## config.mk

```make
export PLATFORM = asap7
export DESIGN_NAME = if_stage
export DESIGN_NICKNAME = d
export VERILOG_FILES = /design/src/rtl/if_stage_pkg.sv /design/src/rtl/fetch_fifo.sv /design/src/rtl/if_stage.sv
export SDC_FILE = /design/constraint.sdc
export NUM_CORES = 1
export LEC_CHECK = 0
export BUFFER_PORTS_ARGS = -buffer_cell BUFx4_ASAP7_75t_R
export CORE_ASPECT_RATIO = 0.5
export CORE_MARGIN = 2
export CORE_UTILIZATION = 52
export CORNER = WC
export CTS_CLUSTER_SIZE = 40
export DETAILED_ROUTE_END_ITERATION = 16
export HOLD_SLACK_MARGIN = 12.0
export PLACE_DENSITY_LB_ADDON = 0.25
export SYNTH_ARGS = -nofsm -noshare
export SYNTH_HDL_FRONTEND = slang
export SYNTH_SLANG_ARGS = --single-unit
```

## constraint.sdc

```tcl
# times in ps, capacitances in fF
create_clock -name clk -period 1150 [get_ports clk]
set_input_delay 0 -clock clk [delete_from_list [all_inputs] [get_ports clk]]
set_output_delay 0 -clock clk [all_outputs]
set_load 10 [all_outputs]
```

## src/rtl/if_stage_pkg.sv

```systemverilog
// Shared types and helpers for the MINA2000 instruction fetch stage.
package if_stage_pkg;

    typedef logic [31:0] u32_t;

    localparam int unsigned INSTR_BYTES = 4;

    // Payload handed to the IF/ID register.
    typedef struct packed {
        u32_t ir;
        u32_t ia_plus_4;
    } id_params_t;

    // One fetched instruction waiting in the output buffer.
    typedef struct packed {
        u32_t ir;
        u32_t ia_plus_4;
    } fetch_entry_t;

    // Force an address onto an instruction boundary.
    function automatic u32_t word_align(input u32_t addr);
        return addr & ~u32_t'(INSTR_BYTES - 1);
    endfunction

endpackage

```

## src/rtl/fetch_fifo.sv

```systemverilog
// Small synchronous FIFO with flush; read data is the current head (no read latency).
module fetch_fifo #(
    parameter int WIDTH = 32,
    parameter int DEPTH = 2
) (
    input  logic                     clk,
    input  logic                     rst_n,
    input  logic                     i_push,
    input  logic [WIDTH-1:0]         i_din,
    input  logic                     i_pop,
    input  logic                     i_flush,
    output logic [WIDTH-1:0]         o_dout,
    output logic [$clog2(DEPTH):0]   o_count,
    output logic                     o_full,
    output logic                     o_empty
);
    localparam int AW = $clog2(DEPTH);
    localparam int CW = AW + 1;

    logic [WIDTH-1:0] r_mem [DEPTH];
    logic [AW-1:0]    r_wr_ptr;
    logic [AW-1:0]    r_rd_ptr;
    logic [CW-1:0]    r_count;
    logic             w_do_pop;
    logic             w_do_push;

    // A pop frees a slot, so a push into a full FIFO is allowed in the same cycle.
    assign w_do_pop  = i_pop && (r_count != '0);
    assign w_do_push = i_push && ((r_count != CW'(DEPTH)) || w_do_pop);

    assign o_dout  = r_mem[r_rd_ptr];
    assign o_count = r_count;
    assign o_full  = (r_count == CW'(DEPTH));
    assign o_empty = (r_count == '0);

    // Storage write; contents need no reset because count gates visibility.
    always_ff @(posedge clk) begin
        if (w_do_push && !i_flush) begin
            r_mem[r_wr_ptr] <= i_din;
        end
    end

    // Pointer and occupancy tracking; flush discards everything including same-cycle push.
    always_ff @(posedge clk or negedge rst_n) begin
        if (!rst_n) begin
            r_wr_ptr <= '0;
            r_rd_ptr <= '0;
            r_count  <= '0;
        end else if (i_flush) begin
            r_wr_ptr <= '0;
            r_rd_ptr <= '0;
            r_count  <= '0;
        end else begin
            if (w_do_push) r_wr_ptr <= r_wr_ptr + AW'(1);
            if (w_do_pop)  r_rd_ptr <= r_rd_ptr + AW'(1);
            r_count <= r_count + CW'(w_do_push) - CW'(w_do_pop);
        end
    end

endmodule

```

## src/rtl/if_stage.sv

```systemverilog
// Instruction fetch stage: PC, credit-limited request issue, response pairing and squash.
module if_stage
    import if_stage_pkg::*;
#(
    parameter logic [31:0] RESET_ADDR = 32'h0000_0000,
    parameter int          DEPTH      = 2
) (
    input  logic        clk,
    input  logic        rst_n,
    output logic        imem_req_valid,
    input  logic        imem_req_ready,
    output logic [31:0] imem_req_addr,
    input  logic        imem_rsp_valid,
    input  logic [31:0] imem_rsp_data,
    input  logic        redirect_valid,
    input  logic [31:0] redirect_addr,
    input  logic        id_ready,
    output logic        id_valid,
    output id_params_t  id_params
);
    localparam int CW = $clog2(DEPTH) + 1;

    u32_t          r_pc;
    logic [CW-1:0] r_drop_cnt;
    logic [CW-1:0] w_drop_next;
    logic [CW-1:0] w_outstanding;

    // The address FIFO holds one entry per un-answered fetch, so its count is in_flight.
    u32_t          w_addr_head;
    logic [CW-1:0] w_in_flight;
    logic          w_addr_full;
    logic          w_addr_empty;

    fetch_entry_t  w_buf_din;
    logic [$bits(fetch_entry_t)-1:0] w_buf_dout;
    logic [CW-1:0] w_buf_count;
    logic          w_buf_full;
    logic          w_buf_empty;

    logic          w_has_credit;
    logic          w_issue;
    u32_t          w_pc_plus_4;
    logic          w_rsp_drop;
    logic          w_rsp_accept;

    // Credits cover both words still in memory and words waiting for ID.
    assign w_has_credit   = (w_in_flight + w_buf_count) < CW'(DEPTH);
    assign imem_req_valid = rst_n && !redirect_valid && w_has_credit && !w_addr_full;
    assign imem_req_addr  = r_pc;
    assign w_issue        = imem_req_valid && imem_req_ready;
    assign w_pc_plus_4    = r_pc + u32_t'(INSTR_BYTES);

    // Stale words are eaten first; a word with nothing outstanding is simply ignored.
    assign w_rsp_drop   = imem_rsp_valid && (r_drop_cnt != '0);
    assign w_rsp_accept = imem_rsp_valid && (r_drop_cnt == '0) && !w_addr_empty
                          && !redirect_valid && !w_buf_full;

    assign w_buf_din = '{ir: imem_rsp_data, ia_plus_4: w_addr_head};

    fetch_fifo #(.WIDTH(32), .DEPTH(DEPTH)) u_addr_fifo (
        .clk     (clk),
        .rst_n   (rst_n),
        .i_push  (w_issue),
        .i_din   (w_pc_plus_4),
        .i_pop   (w_rsp_accept),
        .i_flush (redirect_valid),
        .o_dout  (w_addr_head),
        .o_count (w_in_flight),
        .o_full  (w_addr_full),
        .o_empty (w_addr_empty)
    );

    fetch_fifo #(.WIDTH($bits(fetch_entry_t)), .DEPTH(DEPTH)) u_out_buf (
        .clk     (clk),
        .rst_n   (rst_n),
        .i_push  (w_rsp_accept),
        .i_din   (w_buf_din),
        .i_pop   (id_ready && !w_buf_empty),
        .i_flush (redirect_valid),
        .o_dout  (w_buf_dout),
        .o_count (w_buf_count),
        .o_full  (w_buf_full),
        .o_empty (w_buf_empty)
    );

    assign id_valid  = !w_buf_empty;
    assign id_params = id_valid ? id_params_t'(w_buf_dout) : '0;

    // Outstanding responses after a redirect: everything already owed, less the word
    // arriving now (a kept word is discarded by the flush, a stale one is consumed).
    assign w_outstanding = r_drop_cnt + w_in_flight;

    // Next value of the squash counter.
    always_comb begin
        w_drop_next = r_drop_cnt;
        if (redirect_valid) begin
            w_drop_next = w_outstanding - CW'(imem_rsp_valid && (w_outstanding != '0));
        end else if (w_rsp_drop) begin
            w_drop_next = r_drop_cnt - CW'(1);
        end
    end

    // PC and squash counter; redirect overrides any issue.
    always_ff @(posedge clk or negedge rst_n) begin
        if (!rst_n) begin
            r_pc       <= RESET_ADDR;
            r_drop_cnt <= '0;
        end else begin
            r_drop_cnt <= w_drop_next;
            if (redirect_valid) begin
                r_pc <= word_align(redirect_addr);
            end else if (w_issue) begin
                r_pc <= w_pc_plus_4;
            end
        end
    end

    a_no_orphan_rsp: assert property (@(posedge clk) disable iff (!rst_n)
        imem_rsp_valid |-> ((r_drop_cnt != '0) || !w_addr_empty));

endmodule

```

==> impl_metrics.csv, run 1 <==
group,metric,value,unit
floorplan,chipHeight,16.5,um
clock_tree,clk_path_buf_depth,3,
routing,wl_per_cell,2.04,um
critical_path,path_class,"reg -> reg",
critical_path,r2r_start,"r_drop_cnt[0]",
synthesis,yosys_most_used_dff,"DFFHQNx1",
sta,slew_headroom,0.162,
global_route,grt_max_degree,87,
cells_and_area,final_layout_size_suffix_gt1_frac,0.429,
cells_and_area,antenna_cells,0,
synthesis,ys_ff_latch,224,
sta,fin_crit_sh,0.628,
clock_tree,cts_tree,"built",
sta,finalSetupViolCount,0,
sta,max_freq,1380,MHz
power,vdd_drop_max,1150,uV
clock_tree,clkTransAtPathRegs,29,ps
floorplan,row_count,45,
routing,drcViolationCount,0,
cells_and_area,syn2layout_area_growth,21.5,%
sta,period_needed,722,ps
sta,worstMarginPinSlew,268,ps
sta,rsz0062_at_grt,"no",
synthesis,yosysWarnings,1,
sta,clock_skew,15.0,ps
floorplan,die_w,29.1,um
power,powerDensity,2800,nW/um^2
global_route,grt_usage,0.0854,
synthesis,synth-seq-area-share,0.421,
clock_tree,cts_max_level,1,
floorplan,pin_count,168,
routing,firstDrtPassIters,4,
routing,avgViaCountPerCell,7.06,
min_path,min_path_type,"in -> async",
critical_path,crit_fanout,81,
clock_tree,cts.sinks,224,
floorplan,core_area,304,sq um
synthesis,synthCells,1297,
routing,num_vias,12200,
routing,wirelength,3.54,mm
floorplan,start_util,0.538,
job,cap_violations,0,
sta,slew_viol_final,0,
floorplan,die_area,481,sq um
sta,fin_tns_setup,0,ps
critical_path,crit_arrival,827,ps
placed_design,placed_area,174,sq um
cells_and_area,nets,1705,
routing,final_antenna_net_count,0,
critical_path,crit_required,1254,ps
critical_path,crit_start,"r_drop_cnt[0]",
synthesis,ys_types,33,
synthesis,synthesis.area,163,sq um
global_route,overflow,0,
sta,final_hold_viol_count,0,
clock_tree,post-cts-setup-buffers,0,
clock_tree,cts_root_buffer,"BUFx8",
cells_and_area,utilization,0.654,
critical_path,crit_path_end_kind,"flip-flop",
synthesis,avgSynthCellArea,0.126,sq um
placed_design,post-place-ws,487,ps
global_route,grt_pass1_vias,11300,
placed_design,place.port_buffers,161,
placed_design,finalWeightedCongestion,0.559,
global_route,grt_pass1_wl,5.58,mm
clock_tree,clkLatencyLatePin,119,ps
critical_path,start_kind,"flip-flop",
power,power_leakage,2.51,uW
placed_design,dp_hpwl,2.30,mm
clock_tree,numCtsBuffers,13,
cells_and_area,fin_area,199,sq um
outcome,status,"finished, final reports clean",
sta,finalWorstSetupSlack,428,ps
routing,drt_iter0_markers,299,
clock_tree,cts_hold_buf,263,
synthesis,synthArstFlopShare,0.179,
==> power breakdown <==
group | switching [uW] | internal (uW) | total, uW
registers | 31.3 | 242 | 274
logic | 64.0 | 85.8 | 152
clock network | 64.4 | 65.7 | 130
total | 160 | 393 | 555
==> flip-flops by register name (all words and copies together) (netlist names) <==
| register | count |
|---|---|
| u_addr_fifo.o_count | 2 |
| u_addr_fifo.r_wr_ptr | 1 |
| u_out_buf.o_count | 2 |
| u_addr_fifo.r_mem | 60 |
| u_out_buf.r_mem | 124 |
| u_out_buf.r_rd_ptr | 1 |
| imem_req_addr | 30 |
| u_addr_fifo.r_rd_ptr | 1 |
| u_out_buf.r_wr_ptr | 1 |
| r_drop_cnt | 2 |
==> final timing paths <==
check                                                end  slack, ps  depth (start not counted)
worst max register to register    u_out_buf.r_mem[1][32]        428                          8
worst max-delay path              u_out_buf.r_mem[1][32]        428                          8
max in group asynchronous              imem_req_addr[20]       1085                          6
min in group clk                  u_out_buf.r_mem[0][48]         16                          5
worst min register to register  u_addr_fifo.r_mem[1][29]         77                          1
worst min-delay path                u_out_buf.o_count[1]         14                          6
==> cells in the final DEF, fill, tap and decap left out, types with 20 or more instances in the layout <==
cell and n:
AND2x2 26, AO21x1 137, BUFx2 274, BUFx4 161, DFFASRHQNx1 40, DFFHQNx1 184, INVx1 137, NAND2x1 168
NOR2x1 116, OA211x2 70, OA21x2 104, TIEHIx1 40, XNOR2x2 20
==> per-layer routing <==
layer  GRT usage  vias up  routed length, um
M6             0        0                  0
M5        0.0157        0                107
M1             -     4837                  -
M4        0.0271      132                384
M2         0.200     6507               1360
M3         0.171      746               1690
M7             0        -                  0
==> metrics by stage <==
step / hold slack, ps / std cells / power, uW
after global routing: 12.3 / 1732 / 572
after global placement: 43.7 / 1443 / 414
after floorplan: -28.2 / 1339 / 394
after detailed placement: 43.1 / 1443 / 417
after CTS: 12.1 / 1728 / 556
final: 14.5 / 1732 / 555
==> cell usage after synthesis (2+ instances only) <==
library cell  number  area [sq um]
DFFHQNx1         184          53.7
NAND2x1          168          14.7
BUFx2            148          10.8
AO21x1           137          12.0
INVx1            137          5.99
NOR2x1           116          10.1
OA21x2           104          10.6
OA211x2           70          8.16
DFFASRHQNx1       40          15.2
AND2x2            26          2.27
XNOR2x2           20          3.21
AND3x1            19          1.66
OR3x1             17          1.49
OR4x1             17          1.74
AO221x1           16          2.33
AO32x1            14          1.63
BUFx3             10         0.875
OAI21x1           10          1.17
OR2x2              9         0.787
OA31x2             8          1.75
AOI21x1            6         0.700
AND4x1             5         0.510
OR5x1              3         0.350
XOR2x2             3         0.481
OAI22x1            2         0.292
==> cells by family after synthesis <==
logic type             Yosys count  synth area share
other                            2          0.000535
XOR/XNOR                        24            0.0236
AO/OA/AOI/OAI                  371             0.240
AND/OR/NAND/NOR                380             0.206
buffers and inverters          296             0.109
flip-flops                     224             0.421
==> final cells by class <==
type	count	area [sq um]
Clock buffer	17	4.43
Clock inverter	5	0.933
Fill cell	1519	105
Inverter	137	5.99
Multi-Input combinational cell	775	76.7
Sequential cell	224	68.8
Tap cell	90	2.62
Tie cell	44	1.92
Timing Repair Buffer	440	37.1
==> worst max-delay path: stages (launching register included) <==
cell	delay (ps)
DFFASRHQNx1	128
AND2x2	52
AND3x1	44
AND4x1	79
BUFx6f	90
BUFx3	136
NOR2x1	41
AO21x1	39
BUFx2	30
Power figures use the tool's default switching activity.
==> inputs of run 2 (changes only) <==
Clock period 1150 ps to 718 ps, I/O delays scaled along.
==> impl_metrics.csv, run 2 (synthesis gave the netlist of run 1 again) <==
group,metric,value,unit
floorplan,start_util,0.538,
power,power_leakage,2.52,uW
floorplan,die_area,481,sq um
floorplan,pin_count,168,
sta,slew_viol_final,0,
global_route,overflow,0,
placed_design,place.port_buffers,161,
clock_tree,clk_path_buf_depth,3,
clock_tree,cts_max_level,1,
global_route,grt_pass1_vias,11100,
routing,m2_length,1.40,mm
critical_path,crit_required,821,ps
cells_and_area,final_common_cell,"BUFx2",
routing,drcViolationCount,0,
clock_tree,cts_hold_buf,240,
cells_and_area,antenna_cells,0,
cells_and_area,most-common-layout-cells,"BUFx2 (259), DFFHQNx1 (184), NAND2x1 (168), BUFx4 (161), INVx1 (138)",
placed_design,placed_area,175,sq um
placed_design,finalWeightedCongestion,0.560,
global_route,grt_usage,0.0855,
power,total_power,878,uW
sta,slew_headroom,0.269,
routing,wl_m4,343,um
routing,firstDrtPassIters,4,
outcome,status,"finished, final reports clean",
global_route,grt_pass1_wl,5.56,mm
clock_tree,cts_root_buffer,"BUFx8",
routing,drt_iter0_markers,303,
sta,period_needed,627,ps
sta,fin_crit_sh,0.873,
cells_and_area,largest-register,"u_out_buf.r_mem",
placed_design,dp_hpwl,2.37,mm
sta,finalSetupViolCount,0,
job,cap_violations,0,
sta,finalWorstSetupSlack,91.4,ps
sta,final_hold_viol_count,0,
clock_tree,numCtsBuffers,13,
routing,num_vias,12200,
sta,rsz0062_at_grt,"no",
critical_path,crit_path_end_kind,"flip-flop",
cells_and_area,nets,1698,
routing,avgViaCountPerCell,7.05,
cells_and_area,largest_reg_flops,124,
sta,fin_tns_setup,0,ps
cells_and_area,syn2layout_area_growth,21.1,%
clock_tree,cts.sinks,224,
critical_path,crit_fanout,29,
critical_path,path_class,"reg -> reg",
clock_tree,cts_tree,"built",
sta,worstMarginPinSlew,234,ps
power,powerDensity,4440,nW/um^2
min_path,min_path_type,"in -> reg",
routing,routed-wl-m3,1.68,mm
routing,wirelength,3.56,mm
floorplan,row_count,45,
floorplan,core_area,304,sq um
floorplan,die_w,29.1,um
cells_and_area,final_layout_size_suffix_gt1_frac,0.425,
critical_path,crit_arrival,729,ps
clock_tree,clkLatencyLatePin,115,ps
routing,wl_per_cell,2.07,um
clock_tree,clkTransAtPathRegs,25,ps
power,vdd_drop_max,2050,uV
floorplan,chipHeight,16.5,um
sta,hold_ws,17.6,ps
global_route,grt_max_degree,70,
sta,max_freq,1600,MHz
cells_and_area,fin_area,198,sq um
sta,clock_skew,11.5,ps
clock_tree,post-cts-setup-buffers,0,
placed_design,post-place-ws,114,ps
routing,final_antenna_net_count,0,
critical_path,start_kind,"flip-flop",
==> run 2: cell types whose count changed in the layout (fill, tap and decap cells not counted), sizes merged <==
| cell | delta |
|---|---|
| CKINVDC | -1 |
| BUF | -7 |
==> run 2: cell type report <==
cell class / instances / area (sq um)
well taps: 90 / 2.62
tie cells: 44 / 1.92
clock inverters: 4 / 0.510
fillers: 1511 / 106
clock buffers: 17 / 4.39
repair buffers: 433 / 36.9
inverters: 137 / 5.99
flip-flops and latches: 224 / 68.8
multi-input cells: 775 / 76.7
==> run 2: metrics by stage <==
| step | std cells | utilization |
|---|---|---|
| 2_1_floorplan | 1339 | - |
| 3_3_place_gp | 1455 | 0.576 |
| 3_5_place_dp | 1455 | 0.576 |
| 4_1_cts | 1716 | 0.650 |
| 5_1_grt | 1724 | 0.652 |
| 6_report | 1724 | 0.652 |
==> run 2: metal layers <==
| layer | part of all wire | up-vias | track usage |
|---|---|---|---|
| M1 | - | 4822 | - |
| M2 | 0.39 | 6500 | 0.202 |
| M3 | 0.47 | 694 | 0.169 |
| M4 | 0.096 | 146 | 0.0257 |
| M5 | 0.039 | 0 | 0.0187 |
| M6 | 0 | 0 | 0 |
| M7 | 0 | - | 0 |
==> run 2: final timing paths <==
check | from | endpoint | slack (ps) | cells past startpoint
max | u_addr_fifo.o_count[0] | u_addr_fifo.r_mem[1][16] | 91 | 6
min | redirect_addr[31] | imem_req_addr[31] | 18 | 5
max reg2reg | u_addr_fifo.o_count[0] | u_addr_fifo.r_mem[1][16] | 91 | 6
min reg2reg | u_addr_fifo.r_mem[1][29] | u_addr_fifo.r_mem[1][29] | 77 | 1
max in group asynchronous | rst_n | imem_req_addr[24] | 651 | 6
min in group asynchronous | rst_n | imem_req_addr[3] | 19 | 6
==> run 2: power by group <==
part | total, uW | switching, uW | leakage, uW | internal (uW)
clock network | 199 | 97.4 | 0.0977 | 102
registers | 438 | 50.1 | 0.683 | 388
logic | 241 | 102 | 1.74 | 136
==> run 2: worst max-delay path, stage by stage (launching register included) <==
cell	delay, ps
DFFASRHQNx1	151
INVx1	67
AO32x1	94
OA211x2	113
BUFx3	101
NOR2x1	35
AO21x1	38
==> inputs of run 3 (changes only) <==
Settings changed: GPL_TIMING_DRIVEN from default to 0.
==> impl_metrics.csv, run 3 (synthesis gave the netlist of run 1 again) <==
group,metric,value,unit
critical_path,critPathSlowestCell,"DFFASRHQNx1",
clock_tree,cts.sinks,224,
clock_tree,post-cts-setup-buffers,0,
floorplan,start_util,0.538,
sta,max_freq,1750,MHz
global_route,grt_max_degree,41,
cells_and_area,final_common_cell,"BUFx2",
sta,fin_tns_setup,0,ps
routing,drcViolationCount,0,
sta,slew_headroom,0.531,
critical_path,crit_arrival,654,ps
power,vdd_drop_max,1890,uV
cells_and_area,largest_reg_flops,124,
cells_and_area,most-common-layout-cells,"BUFx2 (397), DFFHQNx1 (184), NAND2x1 (168), BUFx4 (160)",
floorplan,die_w,29.1,um
critical_path,slowest_delay,85,ps
critical_path,crit_required,800,ps
placed_design,dp_hpwl,2.78,mm
clock_tree,numCtsBuffers,13,
critical_path,start_kind,"flip-flop",
sta,slew_viol_final,0,
global_route,overflow,0,
sta,finalWorstSetupSlack,146,ps
floorplan,core_area,304,sq um
sta,worstMarginPinSlew,150,ps
routing,wirelength,3.96,mm
min_path,min_path_type,"in -> reg",
outcome,status,"finished, final reports clean",
sta,period_needed,572,ps
cells_and_area,nets,1834,
placed_design,place.port_buffers,160,
sta,fin_crit_sh,0.796,
global_route,grt_pass1_vias,12100,
cells_and_area,antenna_cells,0,
clock_tree,clk_path_buf_depth,3,
critical_path,path_class,"reg -> reg",
power,power_leakage,2.77,uW
routing,firstDrtPassIters,4,
power,powerDensity,4250,nW/um^2
floorplan,pin_count,168,
job,cap_violations,0,
routing,avgViaCountPerCell,7.02,
clock_tree,cts_max_level,1,
sta,clock_skew,9.28,ps
routing,wl_per_cell,2.13,um
floorplan,row_count,45,
sta,final_hold_viol_count,0,
routing,final_antenna_net_count,0,
cells_and_area,syn2layout_area_growth,26.8,%
clock_tree,clkTransAtPathRegs,24,ps
cells_and_area,final_layout_size_suffix_gt1_frac,0.470,
floorplan,die_area,481,sq um
clock_tree,clkLatencyLatePin,114,ps
cells_and_area,utilization,0.683,
placed_design,finalWeightedCongestion,0.578,
clock_tree,cts_root_buffer,"BUFx8",
placed_design,post-place-ws,183,ps
sta,finalSetupViolCount,0,
clock_tree,cts_tree,"built",
sta,rsz0062_at_grt,"no",
global_route,grt_usage,0.0966,
routing,num_vias,13000,
critical_path,cp_cell_sequence,"BUFx2 > OR2x2 > AO32x1 > BUFx3 > OAI21x1 > BUFx2 > AND3x1 > AO221x1 > BUFx2",
cells_and_area,largest-register,"u_out_buf.r_mem",
floorplan,chipHeight,16.5,um
clock_tree,cts_hold_buf,241,
critical_path,crit_fanout,10,
critical_path,crit_path_end_kind,"flip-flop",
routing,drt_iter0_markers,370,
global_route,grt_pass1_wl,6.25,mm
critical_path,crit_top_cell,"BUFx2",
-- run 3: changes by cell type in the layout (fill, tap and decap cells not counted), sizes merged --
| cell | change |
|---|---|
| INV | -1 |
| BUF | +136 |
-- run 3: layout make-up --
type | instances | area [sq um]
Tap cell | 90 | 2.62
Clock buffer | 17 | 4.29
Clock inverter | 3 | 0.496
Inverter | 137 | 5.99
Tie cell | 44 | 1.92
Sequential cell | 224 | 68.8
Timing Repair Buffer | 410 | 34.6
Fill cell | 1574 | 96.4
Multi-Input combinational cell | 775 | 76.7
Buffer | 159 | 11.8
-- run 3: path summary, 6_finish.rpt --
| kind | start | end | slack (ps) | cells past startpoint |
|---|---|---|---|---|
| worst max-delay path | u_out_buf.o_count[0] | imem_req_addr[26] | 146 | 9 |
| worst min-delay path | imem_rsp_data[17] | u_out_buf.r_mem[0][49] | 16 | 5 |
| worst max register to register | u_out_buf.o_count[0] | imem_req_addr[26] | 146 | 9 |
| worst min register to register | u_addr_fifo.r_mem[1][29] | u_addr_fifo.r_mem[1][29] | 77 | 1 |
| max in group asynchronous | rst_n | imem_req_addr[26] | 649 | 6 |
| min in group asynchronous | rst_n | u_addr_fifo.r_wr_ptr | 23 | 6 |
-- run 3: where the power goes --
group / switching [uW] / leakage [uW] / total [uW] / internal (uW)
logic: 105 / 1.99 / 246 / 139
registers: 49.5 / 0.683 / 438 / 388
clock network: 98.6 / 0.0950 / 197 / 98.5
total: 254 / 2.77 / 881 / 625
-- run 3: per-layer routing --
metal,global-route usage,vias up,routed length (um)
M1,-,5093,-
M2,0.226,6956,1480
M3,0.197,853,1910
M4,0.0262,143,438
M5,0.0189,0,130
M6,0,0,0
M7,0,-,0
-- run 3: metrics by stage --
step	power, uW	hold WS, ps	instance area (sq um)	std cells
after CTS	880	12.1	207	1850
final	881	15.6	207	1859
after global placement	666	41.7	184	1589
after global routing	906	12.3	207	1859
after floorplan	631	-28.2	165	1339
after detailed placement	671	42.1	184	1589
-- run 3: critical path: cells and delay by family, from the launching register on --
family	cells	cell delay, ps
AOI/OAI and AO/OA	3	151
buffers and inverters	4	207
DFF	1	85
and+or+nand+nor	2	92
